### config.mk
export PLATFORM = asap7
export DESIGN_NAME = demux1_5_complex_stream
export DESIGN_NICKNAME = d
export VERILOG_FILES = /design/src/rtl/fft_pkg.sv /design/src/rtl/complex_reg_slice.sv /design/src/rtl/demux1_5_complex_stream.sv
export SDC_FILE = /design/constraint.sdc
export NUM_CORES = 1
export LEC_CHECK = 0
export BUFFER_PORTS_ARGS = -buffer_cell BUFx2_ASAP7_75t_R
export CORE_MARGIN = 0.75
export CORE_UTILIZATION = 35
export CORNER = BC
export CTS_CLUSTER_DIAMETER = 10
export DETAILED_ROUTE_END_ITERATION = 12
export PLACE_DENSITY = 0.59
export SLEW_MARGIN = 10
export SYNTH_ARGS = -nofsm -noshare
export SYNTH_HDL_FRONTEND = slang
export SYNTH_SLANG_ARGS = --single-unit
### constraint.sdc
# times in ps, capacitances in fF
create_clock -name clk -period 183 [get_ports clk]
set_input_delay 9.15 -clock clk [delete_from_list [all_inputs] [get_ports clk]]
set_output_delay 9.15 -clock clk [all_outputs]
set_load 1 [all_outputs]
### src/rtl/fft_pkg.sv
// Shared FFT datapath types: lane count, lane-select width, complex sample.
// Latency: n/a (types and constants only).
// Backpressure: n/a.
package fft_pkg;

  localparam int NUM_LANES  = 5;
  localparam int SEL_WIDTH  = 3;
  localparam int CPLX_WIDTH = 16;

  // Complex sample at the default datapath width, shared with the 5:1 selector.
  typedef struct packed {
    logic [CPLX_WIDTH-1:0] re;
    logic [CPLX_WIDTH-1:0] im;
  } cplx_t;

  function automatic logic sel_legal(input logic [SEL_WIDTH-1:0] sel);
    return (sel < NUM_LANES);
  endfunction

endpackage

### src/rtl/complex_reg_slice.sv
// One-deep valid/ready holding register for a single complex sample.
// Latency: 1 cycle from load to valid.
// Backpressure: holds data while valid && !ready; a load on the drain cycle refills with no bubble.
module complex_reg_slice
  import fft_pkg::*;
#(
  parameter int DATA_WIDTH = 16
) (
  input  logic                  clk,
  input  logic                  rst_n,
  input  logic                  load,
  input  logic [DATA_WIDTH-1:0] load_real,
  input  logic [DATA_WIDTH-1:0] load_imag,
  output logic                  valid,
  input  logic                  ready,
  output logic [DATA_WIDTH-1:0] data_real,
  output logic [DATA_WIDTH-1:0] data_imag
);

  typedef struct packed {
    logic [DATA_WIDTH-1:0] re;
    logic [DATA_WIDTH-1:0] im;
  } sample_t;

  sample_t held;

  // The parent only asserts load when the slot is empty or draining this cycle.
  always_ff @(posedge clk or negedge rst_n) begin
    if (!rst_n) begin
      valid <= 1'b0;
      held  <= '0;
    end else if (load) begin
      valid   <= 1'b1;
      held.re <= load_real;
      held.im <= load_imag;
    end else if (valid && ready) begin
      valid <= 1'b0;
    end
  end

  assign data_real = held.re;
  assign data_imag = held.im;

endmodule

### src/rtl/demux1_5_complex_stream.sv
// 1:5 complex sample distributor into per-lane one-deep registers; DEMUX_DROP_CNT_EN adds drop_cnt.
// Latency: 1 cycle input transfer to out_valid.
// Backpressure: in_ready follows only the selected lane; illegal selects are always accepted and discarded.
module demux1_5_complex_stream
  import fft_pkg::*;
#(
  parameter int DATA_WIDTH = 16
`ifdef DEMUX_DROP_CNT_EN
  ,
  parameter int CNT_WIDTH  = 16
`endif
) (
  input  logic                            clk,
  input  logic                            rst_n,
  input  logic                            in_valid,
  output logic                            in_ready,
  input  logic [DATA_WIDTH-1:0]           in_real,
  input  logic [DATA_WIDTH-1:0]           in_imag,
  input  logic [SEL_WIDTH-1:0]            in_sel,
  output logic [NUM_LANES-1:0]            out_valid,
  input  logic [NUM_LANES-1:0]            out_ready,
  output logic [NUM_LANES*DATA_WIDTH-1:0] out_real,
  output logic [NUM_LANES*DATA_WIDTH-1:0] out_imag
`ifdef DEMUX_DROP_CNT_EN
  ,
  output logic [CNT_WIDTH-1:0]            drop_cnt
`endif
);

  logic                 legal;
  logic                 xfer;
  logic [NUM_LANES-1:0] sel_onehot;
  logic [NUM_LANES-1:0] lane_load;

  assign legal = sel_legal(in_sel);

  always_comb begin
    sel_onehot = '0;
    for (int i = 0; i < NUM_LANES; i++) begin
      sel_onehot[i] = (in_sel == SEL_WIDTH'(i));
    end
  end

  // Only the addressed lane gates the input, so a stalled lane never blocks its neighbours.
  assign in_ready  = legal ? |(sel_onehot & (~out_valid | out_ready)) : 1'b1;
  assign xfer      = in_valid && in_ready;
  assign lane_load = xfer ? sel_onehot : '0;

  for (genvar g = 0; g < NUM_LANES; g++) begin : g_lane
    complex_reg_slice #(
      .DATA_WIDTH (DATA_WIDTH)
    ) u_slice (
      .clk       (clk),
      .rst_n     (rst_n),
      .load      (lane_load[g]),
      .load_real (in_real),
      .load_imag (in_imag),
      .valid     (out_valid[g]),
      .ready     (out_ready[g]),
      .data_real (out_real[g*DATA_WIDTH +: DATA_WIDTH]),
      .data_imag (out_imag[g*DATA_WIDTH +: DATA_WIDTH])
    );
  end

`ifdef DEMUX_DROP_CNT_EN
  // Saturating count of discarded illegal-select samples.
  always_ff @(posedge clk or negedge rst_n) begin
    if (!rst_n) begin
      drop_cnt <= '0;
    end else if (xfer && !legal && (drop_cnt != {CNT_WIDTH{1'b1}})) begin
      drop_cnt <= drop_cnt + 1'b1;
    end
  end
`else
  a_no_illegal_xfer: assert property (@(posedge clk) disable iff (!rst_n)
    (in_valid && in_ready) |-> legal);
`endif

endmodule
After elaboration in Yosys (flattened, before gate mapping). Index checks and enable logic that the tools add are counted.

Flip-flop bits (word level): 165. Output and inout port bits: 166. Word-level logic and storage cells: 48.

Order comparisons: 1. Equality and inequality tests: 4. Muxes and demuxes: 12. Bitwise logic cells: 3. Reduce and logical (&&, ||, !) cells: 13.

Operators with widths (number): 2-to-1 mux 1 bit (11); nonzero test 2 bit (5); equality test 3 x 2 -> 1 bit (second input constant) (2); logical AND 1 bit (6); AND 5 bit (1); 2-to-1 mux 5 bit (1); NOT 5 bit (1); bitwise OR 5 bit (1); OR reduction 5 bit (1); equality test 3 x 1 -> 1 bit (second input constant) (1); equality test 3 bit (second input constant) (1); logical NOT 3 bit (1); less-than comparator 3 bit (second input constant) (1).

Longest topological paths before layout. Gate-level depths: netlist (run 1).

Depth after elaboration: 8. Gate-level depth with buffers: 9. Gate-level depth less buffers: 5.

Hierarchy. From an unflattened synthesis (run 1), not the netlist that was laid out.

Cells, all modules: 731. Area, all modules: 108.665 sq um.

By module, submodules not included: complex_reg_slice (instances 5, cells an instance 140, area an instance 21.156 sq um, sequential area each 12.510 sq um); demux1_5_complex_stream (instances 1, cells an instance 31, area an instance 2.887 sq um, sequential area each 0.000 sq um).

Worst setup path after synthesis (run 1). No wires, ideal clock.

Kind: reg2reg. Start point: reg g_lane[0].u_slice.valid. End point: reg g_lane[1].u_slice.held (netlist bit g_lane[1].u_slice.data_imag[0]). Arrival time: 173.1 ps. Slack: -4.7 ps. Cell stages (with the launch flop): 7. Path buffers: 2. Path through: DFFASRHQNx1 > OA21x2 > AOI221x1 > BUFx4f > AOI21x1 > BUFx6f > OA21x2.

Cells in the longest elaborated chain, start to end: 7.

Ends and longest elaborated chain: from (decl) (RTL line complex_reg_slice.sv:14) `output logic valid,`; from (signal assigned) (RTL line complex_reg_slice.sv:30) `valid <= 1'b0;`; from (signal assigned) (RTL line complex_reg_slice.sv:33) `valid <= 1'b1;`; from (signal assigned) (RTL line complex_reg_slice.sv:37) `valid <= 1'b0;`; NOT 5 bit (RTL line demux1_5_complex_stream.sv:45) `assign in_ready = legal ? |(sel_onehot & (~out_valid | out_ready)) : 1'b1;`; bitwise OR 5 bit (RTL line demux1_5_complex_stream.sv:45); AND 5 bit (RTL line demux1_5_complex_stream.sv:45); OR reduction 5 bit (RTL line demux1_5_complex_stream.sv:45); 2-to-1 mux 1 bit (RTL line demux1_5_complex_stream.sv:45); logical AND 1 bit (RTL line demux1_5_complex_stream.sv:46) `assign xfer = in_valid && in_ready;`; 2-to-1 mux 5 bit (RTL line demux1_5_complex_stream.sv:47) `assign lane_load = xfer ? sel_onehot : '0;`; to (decl) (RTL line complex_reg_slice.sv:25) `sample_t held;`.

No other way between the ends. A chain may end at the register's enable or synchronous reset.

Final worst setup path (run 1).
Start point: reg g_lane[1].u_slice.valid. End point: reg g_lane[3].u_slice.held (netlist bit g_lane[3].u_slice.data_real[6]).

Cells in the longest elaborated chain, start to end: 7.

Ends and longest elaborated chain (RTL line): from (decl) (complex_reg_slice.sv:14); from (signal assigned) (complex_reg_slice.sv:30); from (signal assigned) (complex_reg_slice.sv:33); from (signal assigned) (complex_reg_slice.sv:37); NOT 5 bit (demux1_5_complex_stream.sv:45); bitwise OR 5 bit (demux1_5_complex_stream.sv:45); AND 5 bit (demux1_5_complex_stream.sv:45); OR reduction 5 bit (demux1_5_complex_stream.sv:45); 2-to-1 mux 1 bit (demux1_5_complex_stream.sv:45); logical AND 1 bit (demux1_5_complex_stream.sv:46); 2-to-1 mux 5 bit (demux1_5_complex_stream.sv:47); to (decl) (complex_reg_slice.sv:25).

No other way between the ends.

==> results of run 1 <==
synth_stat cells:
| library cell | n |
|---|---|
| AND2x2 | 2 |
| NAND2x1 | 7 |
| AO22x1 | 1 |
| OR3x1 | 32 |
| OR2x2 | 3 |
| OAI21x1 | 2 |
| OR4x1 | 1 |
| BUFx2 | 42 |
| AOI221x1 | 1 |
| BUFx4f | 10 |
| AOI22x1 | 129 |
| NOR3x1 | 1 |
| TIEHIx1 | 1 |
| AOI21x1 | 1 |
| OA21x2 | 33 |
| INVx2 | 1 |
| AO21x1 | 5 |
| AND3x4 | 1 |
| NOR2x1 | 33 |
| DFFASRHQNx1 | 165 |
| BUFx3 | 9 |
| AND3x1 | 67 |
| BUFx6f | 4 |
| INVx1 | 201 |
kinds of logic (layout without fill, tap and decap cells):
logic type	after synthesis	after routing	share of synthesized area, %
AOI/OAI and AO/OA	172	172	20.5
buffers and inverters	267	647	12.7
DFF	165	165	55.2
other	1	165	0.0386
and+or+nand+nor	147	147	11.5
final timing paths:
kind | from | endpoint | slack (ps) | cells after the start
max | g_lane[1].u_slice.valid | g_lane[3].u_slice.data_real[6] | -12 | 6
min | in_imag[0] | g_lane[2].u_slice.data_imag[0] | 3 | 6
max reg2reg | g_lane[1].u_slice.valid | g_lane[3].u_slice.data_real[6] | -12 | 6
min reg2reg | g_lane[0].u_slice.data_imag[9] | g_lane[0].u_slice.data_imag[9] | 38 | 1
max in group asynchronous | rst_n | g_lane[4].u_slice.data_real[4] | 95 | 7
min in group asynchronous | rst_n | g_lane[1].u_slice.data_imag[11] | 12 | 6
worst reg2reg max path, delay by kind of cell (launching register included):
| family | cells | stage delay (ps) |
|---|---|---|
| DFF | 1 | 43 |
| AOI/OAI and AO/OA | 3 | 72 |
| and+or+nand+nor | 1 | 17 |
| buffers and inverters | 2 | 47 |
timing repair:
| item | in CTS | in global routing |
|---|---|---|
| resized for setup | 58 | 13 |
| setup buffers | 4 | 3 |
| gates cloned | 7 | 6 |
| setup endpoints to repair | 160 | 163 |
| pin swaps | 52 | 23 |
| hold endpoints to repair | 330 | 0 |
| hold buffers | 128 | 0 |
registers in the layout (all words and copies together), names as in the netlist:
| name | cells |
|---|---|
| g_lane.u_slice.data_imag | 80 |
| g_lane.u_slice.data_real | 80 |
| g_lane.u_slice.valid | 5 |
per-layer routing:
layer / track usage (%) / up-vias
M1: - / 3303
M2: 24.3 / 5201
M3: 20.4 / 688
M4: 3.15 / 122
M5: 2.58 / 2
M6: 0 / 2
M7: 0 / -
metrics by stage:
| stage | util (%) | cells |
|---|---|---|
| 6_report | 49.6 | 1428 |
| 5_1_grt | 49.6 | 1428 |
| 4_1_cts | 49.2 | 1419 |
| 3_5_place_dp | 43.6 | 1248 |
| 3_3_place_gp | 43.6 | 1248 |
| 2_1_floorplan | - | 916 |
report_power, final:
part	internal, W	leakage, nW	total (W)	switching, W
registers	0.00165	20.7	0.00184	0.000197
clock network	0.000640	4.56	0.00122	0.000581
logic	0.000583	62.3	0.00113	0.000548
total	0.00287	87.6	0.00419	0.00133
layout make-up:
class / instances / area share [%]
Sequential cell: 165 / 39.4
Timing Repair Buffer: 413 / 21.5
Inverter: 202 / 5.57
Tie cell: 165 / 4.54
Tap cell: 132 / 2.42
Multi-Input combinational cell: 319 / 23.2
Clock inverter: 12 / 0.964
Clock buffer: 20 / 2.46
==> metrics.md, run 1 <==
| Metric | Value |
|---|---|
| Status | `finished with violations` |
| Failing checks | `setup timing` |
| Nets | `around 1300` |
| Worst VDD drop | `between 6 and 7 mV` |
| Fin Clk Skew | `roughly 4 ps` |
| Iteration-0 DRC Markers | `261` |
| N_diodes | `0` |
| Final Power | `between 0.004 and 0.005 W` |
| M4 routed WL | `approximately 350 um` |
| Global route total overflow | `0` |
| Commonest cells after routing, fill and taps aside | `BUFx2, INVx1, DFFASRHQNx1, TIEHIx1, AOI22x1` |
| I/O pin count | `around 210` |
| Final instance area | `159 um2` |
| Minimum clock period | `approximately 200 ps` |
| Synth Cell Area | `around 110 um2` |
| Clk pin slew, worst setup/hold paths | `roughly 14 ps` |
| Slowest stage delay, CP | `approximately 43 ps` |
| # port buffers | `208` |
| Post-synth top area cell | `DFFASRHQNx1` |
| FF/Latch Area | `roughly 63 um2` |
| Vias/cell | `about 6.5` |
| Post-synthesis sequential area ratio | `55.2%` |
| DP HPWL | `2230 um` |
| CP Data Arrival Time | `approximately 240 ps` |
| WS Path Type | `register to register` |
| Synth unique cells | `24` |
| WP data required | `around 230 ps` |
| Drt drc | `0` |
| CORE AREA | `around 320 um2` |
| Vias in the first global route | `about 8600` |
| Crit-path leading delay family | `compound AO/OA/AOI/OAI gates` |
| Num rows | `66` |
| Worst Hold Class | `primary input to register` |
| Synth Warn # | `1` |
| Setup_tns | `-881 ps` |
| WHS | `3.20 ps` |
| Max-Cap Viols | `0` |
| Clock insertion delay at the later pin of the skew report | `~63 ps` |
| Fill count | `1748` |
| Setup-failing EPs final | `roughly 150` |
| Largest net degree at the start of global routing | `45` |
| Worst slack, placed | `-13.6 ps` |
| Vias | `9318` |
| M3 WL post-DR | `~1600 um` |
| RSZ-0062 raised after global routing | `true` |
| Dpl cell area | `between 100 and 150 um2` |
| # clock sinks | `165` |
| H-tree Lvls | `4` |
| Total GRT Usage | `just over 10%` |
| ANT nets after route | `0` |
| Startpoint Class | `register` |
| Syn Inst Count | `between 700 and 800` |
| First-pass DRT Iterations | `4` |
| Crit-path cells | `OR2x2 > AOI221x1 > BUFx3 > AO21x2 > BUFx6f > AOI22x1` |
| Count of pins over their slew limit | `0` |
| Area of the multi-input gates | `36.8 um2` |
| P&R area growth vs syn | `40.1%` |
| Layout cell share with drive strength beyond 1 | `between 30% and 40%` |
| Crit end category | `register` |
| Die Y | `19.5 um` |
| Die area | `between 300 and 400 um2` |
| First-pass GRT wire length | `~4900 um` |
| Period utilization | `107%` |
| Root Buffer | `BUFx4` |
| Most common cell after layout, fill and taps aside | `BUFx2` |
| Pwr dens | `26400 nW/um2` |
| Num CTS Buffers | `17` |
| Least-Margin Pin Slew | `approximately 110 ps` |
| DRT Wirelength | `~3300 um` |
| Routed len/inst | `about 2.3 um` |
| Lkg Pwr | `just under 90 nW` |
| Starting density of the core | `a little over a third` |
| Share of the synthesized area in the top cell type | `a little under three fifths` |
| Routability cong. | `0.560` |
| CTS tree | `done` |
| Slowest CP cell | `DFFASRHQNx1` |
| Chip width | `about 20 um` |
| Worst-path maximum fanout | `8` |
| WL M2 | `between 1000 and 1500 um` |
| Seq cells post-synth | `165` |
| CP bufs+invs | `2` |
| CTS Buffer Depth | `2` |
| Final Hold Fails | `0` |
| Mean Syn Cell Area | `about 0.15 um2` |
| Max transition margin | `roughly two thirds` |
| FMAX | `around 5000 MHz` |
| Final WS setup | `-12.0 ps` |
| Largest cells by area after synthesis | `DFFASRHQNx1, AOI22x1, INVx1` |
Note: power is estimated with default switching activity, not from simulation.
==> run 2, diff against run 1 <==
--- a/config.mk
+++ b/config.mk
@@ -7,11 +7,11 @@
 export LEC_CHECK = 0
 export BUFFER_PORTS_ARGS = -buffer_cell BUFx2_ASAP7_75t_R
 export CORE_MARGIN = 0.75
-export CORE_UTILIZATION = 35
+export CORE_UTILIZATION = 50
 export CORNER = BC
 export CTS_CLUSTER_DIAMETER = 10
 export DETAILED_ROUTE_END_ITERATION = 12
-export PLACE_DENSITY = 0.59
+export PLACE_DENSITY = 0.79
 export SLEW_MARGIN = 10
 export SYNTH_ARGS = -nofsm -noshare
 export SYNTH_HDL_FRONTEND = slang
==> metrics.md, run 2 (synthesis gave the netlist of run 1 again) <==
| Metric | Value |
|---|---|
| CTS tree | `done (unchanged)` |
| P&R area growth vs syn | `36.0% (was 40.1%)` |
| Final instance area | `154 um2 (was 159 um2)` |
| Routability cong. | `0.566 (was 0.560)` |
| Crit end category | `register (unchanged)` |
| Chip width | `16.6 um (was 19.5 um)` |
| Fin Clk Skew | `3.75 ps (was 3.89 ps)` |
| M4 routed WL | `406 um (was 350 um)` |
| ANT nets after route | `0 (unchanged)` |
| First-pass DRT Iterations | `4 (unchanged)` |
| First-pass GRT wire length | `4610 um (was 4900 um)` |
| WS Path Type | `register to register (unchanged)` |
| Vias | `9320 (was 9318)` |
| Clock insertion delay at the later pin of the skew report | `62 ps (was 63 ps)` |
| Routed len/inst | `2.16 um (was 2.28 um)` |
| Setup_tns | `-2040 ps (was -881 ps)` |
| Num rows | `55 (was 66)` |
| Fill count | `1112 (was 1748)` |
| Vias/cell | `6.77 (was 6.53)` |
| FF/Latch Area | `62.5 um2 (unchanged)` |
| Failing checks | `setup timing (unchanged)` |
| Worst-path maximum fanout | `12 (was 8)` |
| Final Hold Fails | `0 (unchanged)` |
| Commonest cells after routing, fill and taps aside | `BUFx2, INVx1, DFFASRHQNx1, TIEHIx1, AOI22x1 (unchanged)` |
| Least-Margin Pin Slew | `118 ps (was 111 ps)` |
| Final Power | `0.00416 W (was 0.00419 W)` |
| # port buffers | `208 (unchanged)` |
| CP Data Arrival Time | `251 ps (was 243 ps)` |
| Lkg Pwr | `81.7 nW (was 87.6 nW)` |
| H-tree Lvls | `4 (unchanged)` |
| I/O pin count | `209 (unchanged)` |
| Area of the multi-input gates | `37.0 um2 (was 36.8 um2)` |
| Pwr dens | `27000 nW/um2 (was 26400 nW/um2)` |
| DRT Wirelength | `2970 um (was 3250 um)` |
| Max-Cap Viols | `0 (unchanged)` |
| Total GRT Usage | `13.1% (was 10.3%)` |
| CTS Buffer Depth | `2 (unchanged)` |
| Drt drc | `0 (unchanged)` |
| DP HPWL | `1990 um (was 2230 um)` |
| # clock sinks | `165 (unchanged)` |
| Iteration-0 DRC Markers | `285 (was 261)` |
| M3 WL post-DR | `1510 um (was 1590 um)` |
| Nets | `1297 (was 1326)` |
| WP data required | `229 ps (was 231 ps)` |
| Largest net degree at the start of global routing | `45 (unchanged)` |
| Period utilization | `112% (was 107%)` |
| RSZ-0062 raised after global routing | `true (unchanged)` |
| Final std cells w/o fill | `1377 (was 1428)` |
| Status | `finished with violations (unchanged)` |
| Starting density of the core | `50.9% (was 35.4%)` |
| Most common cell after layout, fill and taps aside | `BUFx2 (unchanged)` |
| Setup-failing EPs final | `145 (was 147)` |
| Global route total overflow | `0 (unchanged)` |
| Dpl cell area | `138 um2 (was 140 um2)` |
| Num CTS Buffers | `17 (unchanged)` |
| Clk pin slew, worst setup/hold paths | `14 ps (about the same)` |
| FMAX | `4890 MHz (was 5130 MHz)` |
| Fin util | `69.2% (was 49.6%)` |
| Root Buffer | `BUFx4 (unchanged)` |
| Startpoint Class | `register (unchanged)` |
| Die area | `274 um2 (was 380 um2)` |
| Count of pins over their slew limit | `0 (unchanged)` |
| Worst VDD drop | `7.70 mV (was 6.45 mV)` |
| Max transition margin | `63.1% (was 65.3%)` |
| Worst Hold Class | `primary input to register (unchanged)` |
| Placed cells | `1211 (was 1248)` |
| CORE AREA | `223 um2 (was 320 um2)` |
| WL M2 | `965 um (was 1220 um)` |
| Die Y | `16.6 um (was 19.5 um)` |
| N_diodes | `0 (unchanged)` |
| Minimum clock period | `205 ps (was 195 ps)` |
| Final WS setup | `-21.7 ps (was -12.0 ps)` |
| Vias in the first global route | `8629 (was 8628)` |
| Layout cell share with drive strength beyond 1 | `36.9% (was 38.3%)` |
run 2: stage by stage:
step | setup WS [ps] | hold slack, ps
CTS | -22.4 | 0.111
global route | -27.6 | 0.0738
detailed placement | -6.84 | 18.8
global placement | -3.86 | 18.7
floorplan | -4.73 | -7.75
finish | -21.7 | 1.59
run 2: per-layer routing:
metal	vias up	global-route usage [%]	part of all wire, %
M5	0	3.33	3.1
M4	138	4.04	14
M1	3245	-	-
M7	-	0	0
M3	927	27.2	51
M2	5010	29.6	32
M6	0	0	0
run 2: report_power, final:
group,internal [W],switching (W),leakage (nW)
Clock,0.000633,0.000567,4.54
Sequential,0.00165,0.000203,20.7
Combinational,0.000562,0.000547,56.5
Total,0.00284,0.00132,81.7
run 2: path summary, 6_finish.rpt:
check,cells after the start,start,slack (ps),end
worst min-delay path,6,in_imag[8],2,g_lane[2].u_slice.data_imag[8]
worst max-delay path,7,g_lane[1].u_slice.valid,-22,g_lane[0].u_slice.data_real[15]
max in group asynchronous,6,rst_n,127,g_lane[4].u_slice.valid
worst min register to register,1,g_lane[0].u_slice.data_imag[7],39,g_lane[0].u_slice.data_imag[7]
worst max register to register,7,g_lane[1].u_slice.valid,-22,g_lane[0].u_slice.data_real[15]
min in group asynchronous,6,rst_n,13,g_lane[2].u_slice.data_real[9]
run 2: what timing repair did:
| action | CTS | global route |
|---|---|---|
| setup endpoints to repair | 98 | 154 |
| gates resized for setup | 21 | 10 |
| cloned | 2 | 1 |
| hold endpoints to repair | 263 | 0 |
| pin swaps | 2 | 0 |
| hold buffers | 127 | 0 |
| setup buffers | 4 | 0 |
run 2: area by class of cell:
class | instances | area share [%]
clock buffer | 19 | 2.49
clock inverter | 13 | 0.756
inverter | 202 | 5.74
multi-input combinational | 319 | 24.0
sequential | 165 | 40.6
tap | 110 | 2.08
tie | 165 | 4.68
timing repair buffer | 384 | 19.7
run 2: critical path: stages, from the launching register on:
cell	delay (ps)
DFFASRHQNx1	42
OR2x2	17
AOI221x1	19
BUFx6f	19
BUFx3	17
AO21x1	29
BUFx6f	24
AOI22x1	15
==> run 3, diff against run 2 <==
--- a/config.mk
+++ b/config.mk
@@ -12,7 +12,8 @@
 export CTS_CLUSTER_DIAMETER = 10
 export DETAILED_ROUTE_END_ITERATION = 12
 export PLACE_DENSITY = 0.79
-export SLEW_MARGIN = 10
+export REMOVE_ABC_BUFFERS = 1
+export SLEW_MARGIN = 40
 export SYNTH_ARGS = -nofsm -noshare
 export SYNTH_HDL_FRONTEND = slang
 export SYNTH_SLANG_ARGS = --single-unit
==> metrics.md, run 3 (synthesis gave the netlist of run 1 again) <==
| Metric | Value |
|---|---|
| Largest net degree at the start of global routing | `40 (was 45)` |
| Final std cells w/o fill | `1380 (was 1377)` |
| Starting density of the core | `50.9% (unchanged)` |
| Fin Clk Skew | `3.63 ps (was 3.75 ps)` |
| Clk pin slew, worst setup/hold paths | `15 ps (was 14 ps)` |
| CTS tree | `done (unchanged)` |
| P&R area growth vs syn | `36.8% (was 36.0%)` |
| Top layer in use | `M5 (unchanged)` |
| RSZ-0062 raised after global routing | `true (unchanged)` |
| WHS | `1.56 ps (was 1.59 ps)` |
| Layout cell share with drive strength beyond 1 | `37.5% (was 36.9%)` |
| Routed len/inst | `2.15 um (was 2.16 um)` |
| Worst-path maximum fanout | `18 (was 12)` |
| Vias | `9293 (was 9320)` |
| H-tree Lvls | `4 (unchanged)` |
| First-pass DRT Iterations | `3 (was 4)` |
| Minimum clock period | `193 ps (was 205 ps)` |
| Crit end category | `register (unchanged)` |
| Chip width | `16.6 um (unchanged)` |
| Max transition margin | `68.8% (was 63.1%)` |
| WL M2 | `972 um (was 965 um)` |
| # port buffers | `208 (unchanged)` |
| I/O pin count | `209 (unchanged)` |
| Nets | `1301 (was 1297)` |
| Least-Margin Pin Slew | `99.8 ps (was 118 ps)` |
| Status | `finished with violations (unchanged)` |
| Worst VDD drop | `8.64 mV (was 7.70 mV)` |
| DP HPWL | `2000 um (was 1990 um)` |
| # clock sinks | `165 (unchanged)` |
| CTS Buffer Depth | `2 (unchanged)` |
| First-pass GRT wire length | `4570 um (was 4610 um)` |
| Period utilization | `105% (was 112%)` |
| Count of pins over their slew limit | `0 (unchanged)` |
| Die Y | `16.6 um (unchanged)` |
| Placed cells | `1212 (was 1211)` |
| Final Hold Fails | `0 (unchanged)` |
| Die area | `274 um2 (unchanged)` |
| Clock insertion delay at the later pin of the skew report | `62 ps (about the same)` |
| Setup-failing EPs final | `145 (unchanged)` |
| M3 WL post-DR | `1530 um (was 1510 um)` |
| Worst slack, placed | `1.48 ps (was -6.84 ps)` |
| Drt drc | `0 (unchanged)` |
| Most common cell after layout, fill and taps aside | `BUFx2 (unchanged)` |
| ANT nets after route | `0 (unchanged)` |
| Root Buffer | `BUFx4 (unchanged)` |
| Commonest cells after routing, fill and taps aside | `BUFx2, INVx1, DFFASRHQNx1, TIEHIx1, AOI22x1 (unchanged)` |
| Num CTS Buffers | `17 (unchanged)` |
| N_diodes | `0 (unchanged)` |
| Worst Hold Class | `primary input to register (unchanged)` |
| Pwr dens | `27100 nW/um2 (was 27000 nW/um2)` |
| Global route total overflow | `0 (unchanged)` |
| Max-Cap Viols | `0 (unchanged)` |
| Vias/cell | `6.73 (was 6.77)` |
| CORE AREA | `223 um2 (unchanged)` |
| Vias in the first global route | `8515 (was 8629)` |
| Routability cong. | `0.569 (was 0.566)` |
| WS Path Type | `register to register (unchanged)` |
| Total GRT Usage | `13.0% (was 13.1%)` |
| Iteration-0 DRC Markers | `207 (was 285)` |
| Startpoint Class | `register (unchanged)` |
| Lkg Pwr | `82.5 nW (was 81.7 nW)` |
| Failing checks | `setup timing (unchanged)` |
| CP Data Arrival Time | `241 ps (was 251 ps)` |
| FMAX | `5180 MHz (was 4890 MHz)` |
| Register-to-register path setup slack | `-10 ps (was -22 ps)` |
| DRT Wirelength | `2960 um (was 2970 um)` |
| WP data required | `231 ps (was 229 ps)` |
| Final WS setup | `-10.0 ps (was -21.7 ps)` |
| Num rows | `55 (unchanged)` |
| M4 routed WL | `356 um (was 406 um)` |
==> run 3: area by class of cell <==
class | instances | area [um2]
Fill cell | 1101 | 67.8
Sequential cell | 165 | 62.5
Multi-Input combinational cell | 319 | 37.1
Timing Repair Buffer | 388 | 30.8
Inverter | 202 | 8.85
Tie cell | 165 | 7.22
Clock buffer | 22 | 4.37
Tap cell | 110 | 3.21
Clock inverter | 9 | 0.991
==> run 3: repair_timing <==
action / in CTS / in global routing
hold buffers: 128 / 1
setup buffers: 5 / 3
setup endpoints to repair: 2 / 163
pin swaps: 10 / 5
endpoints found under the hold margin: 285 / 1
resized for setup: 12 / 15
cloned: 0 / 1
==> run 3: worst max-delay path, stage by stage, from the launching register on <==
cell,delay (ps)
DFFASRHQNx1,43
OR2x2,21
AOI221x1,16
BUFx5,25
BUFx3,17
BUFx12f,17
OR3x1,16
OA21x2,15
==> run 3: per-layer routing <==
| metal | vias to the layer above | track usage [%] |
|---|---|---|
| M6 | 0 | 0 |
| M3 | 845 | 27.4 |
| M2 | 5028 | 29.7 |
| M5 | 0 | 3.43 |
| M4 | 168 | 3.09 |
| M1 | 3252 | - |
| M7 | - | 0 |
==> run 3: final timing paths <==
| check | cells past startpoint | to | from |
|---|---|---|---|
| max in group asynchronous | 7 | g_lane[2].u_slice.valid | rst_n |
| max | 7 | g_lane[1].u_slice.data_real[9] | g_lane[2].u_slice.valid |
| max reg2reg | 7 | g_lane[1].u_slice.data_real[9] | g_lane[2].u_slice.valid |
| min | 6 | g_lane[2].u_slice.data_imag[4] | in_imag[4] |
| min reg2reg | 1 | g_lane[3].u_slice.data_real[7] | g_lane[3].u_slice.data_real[7] |
| min in group asynchronous | 6 | g_lane[0].u_slice.data_imag[5] | rst_n |
==> run 3: metrics by stage <==
step / power [W] / util, % / area (um2) / setup TNS (ps)
2_1_floorplan: 0.00241 / - / 115 / -54950
3_3_place_gp: 0.00289 / 62.1 / 138 / 0
3_5_place_dp: 0.00290 / 62.1 / 138 / 0
4_1_cts: 0.00419 / 69.0 / 154 / -1029
5_1_grt: 0.00432 / 69.6 / 155 / -1649
6_report: 0.00421 / 69.6 / 155 / -797
==> run 3: report_power, final <==
part,internal (W),switching [W]
combinational,0.000571,0.000552
clock,0.000698,0.000541
sequential,0.00165,0.000199
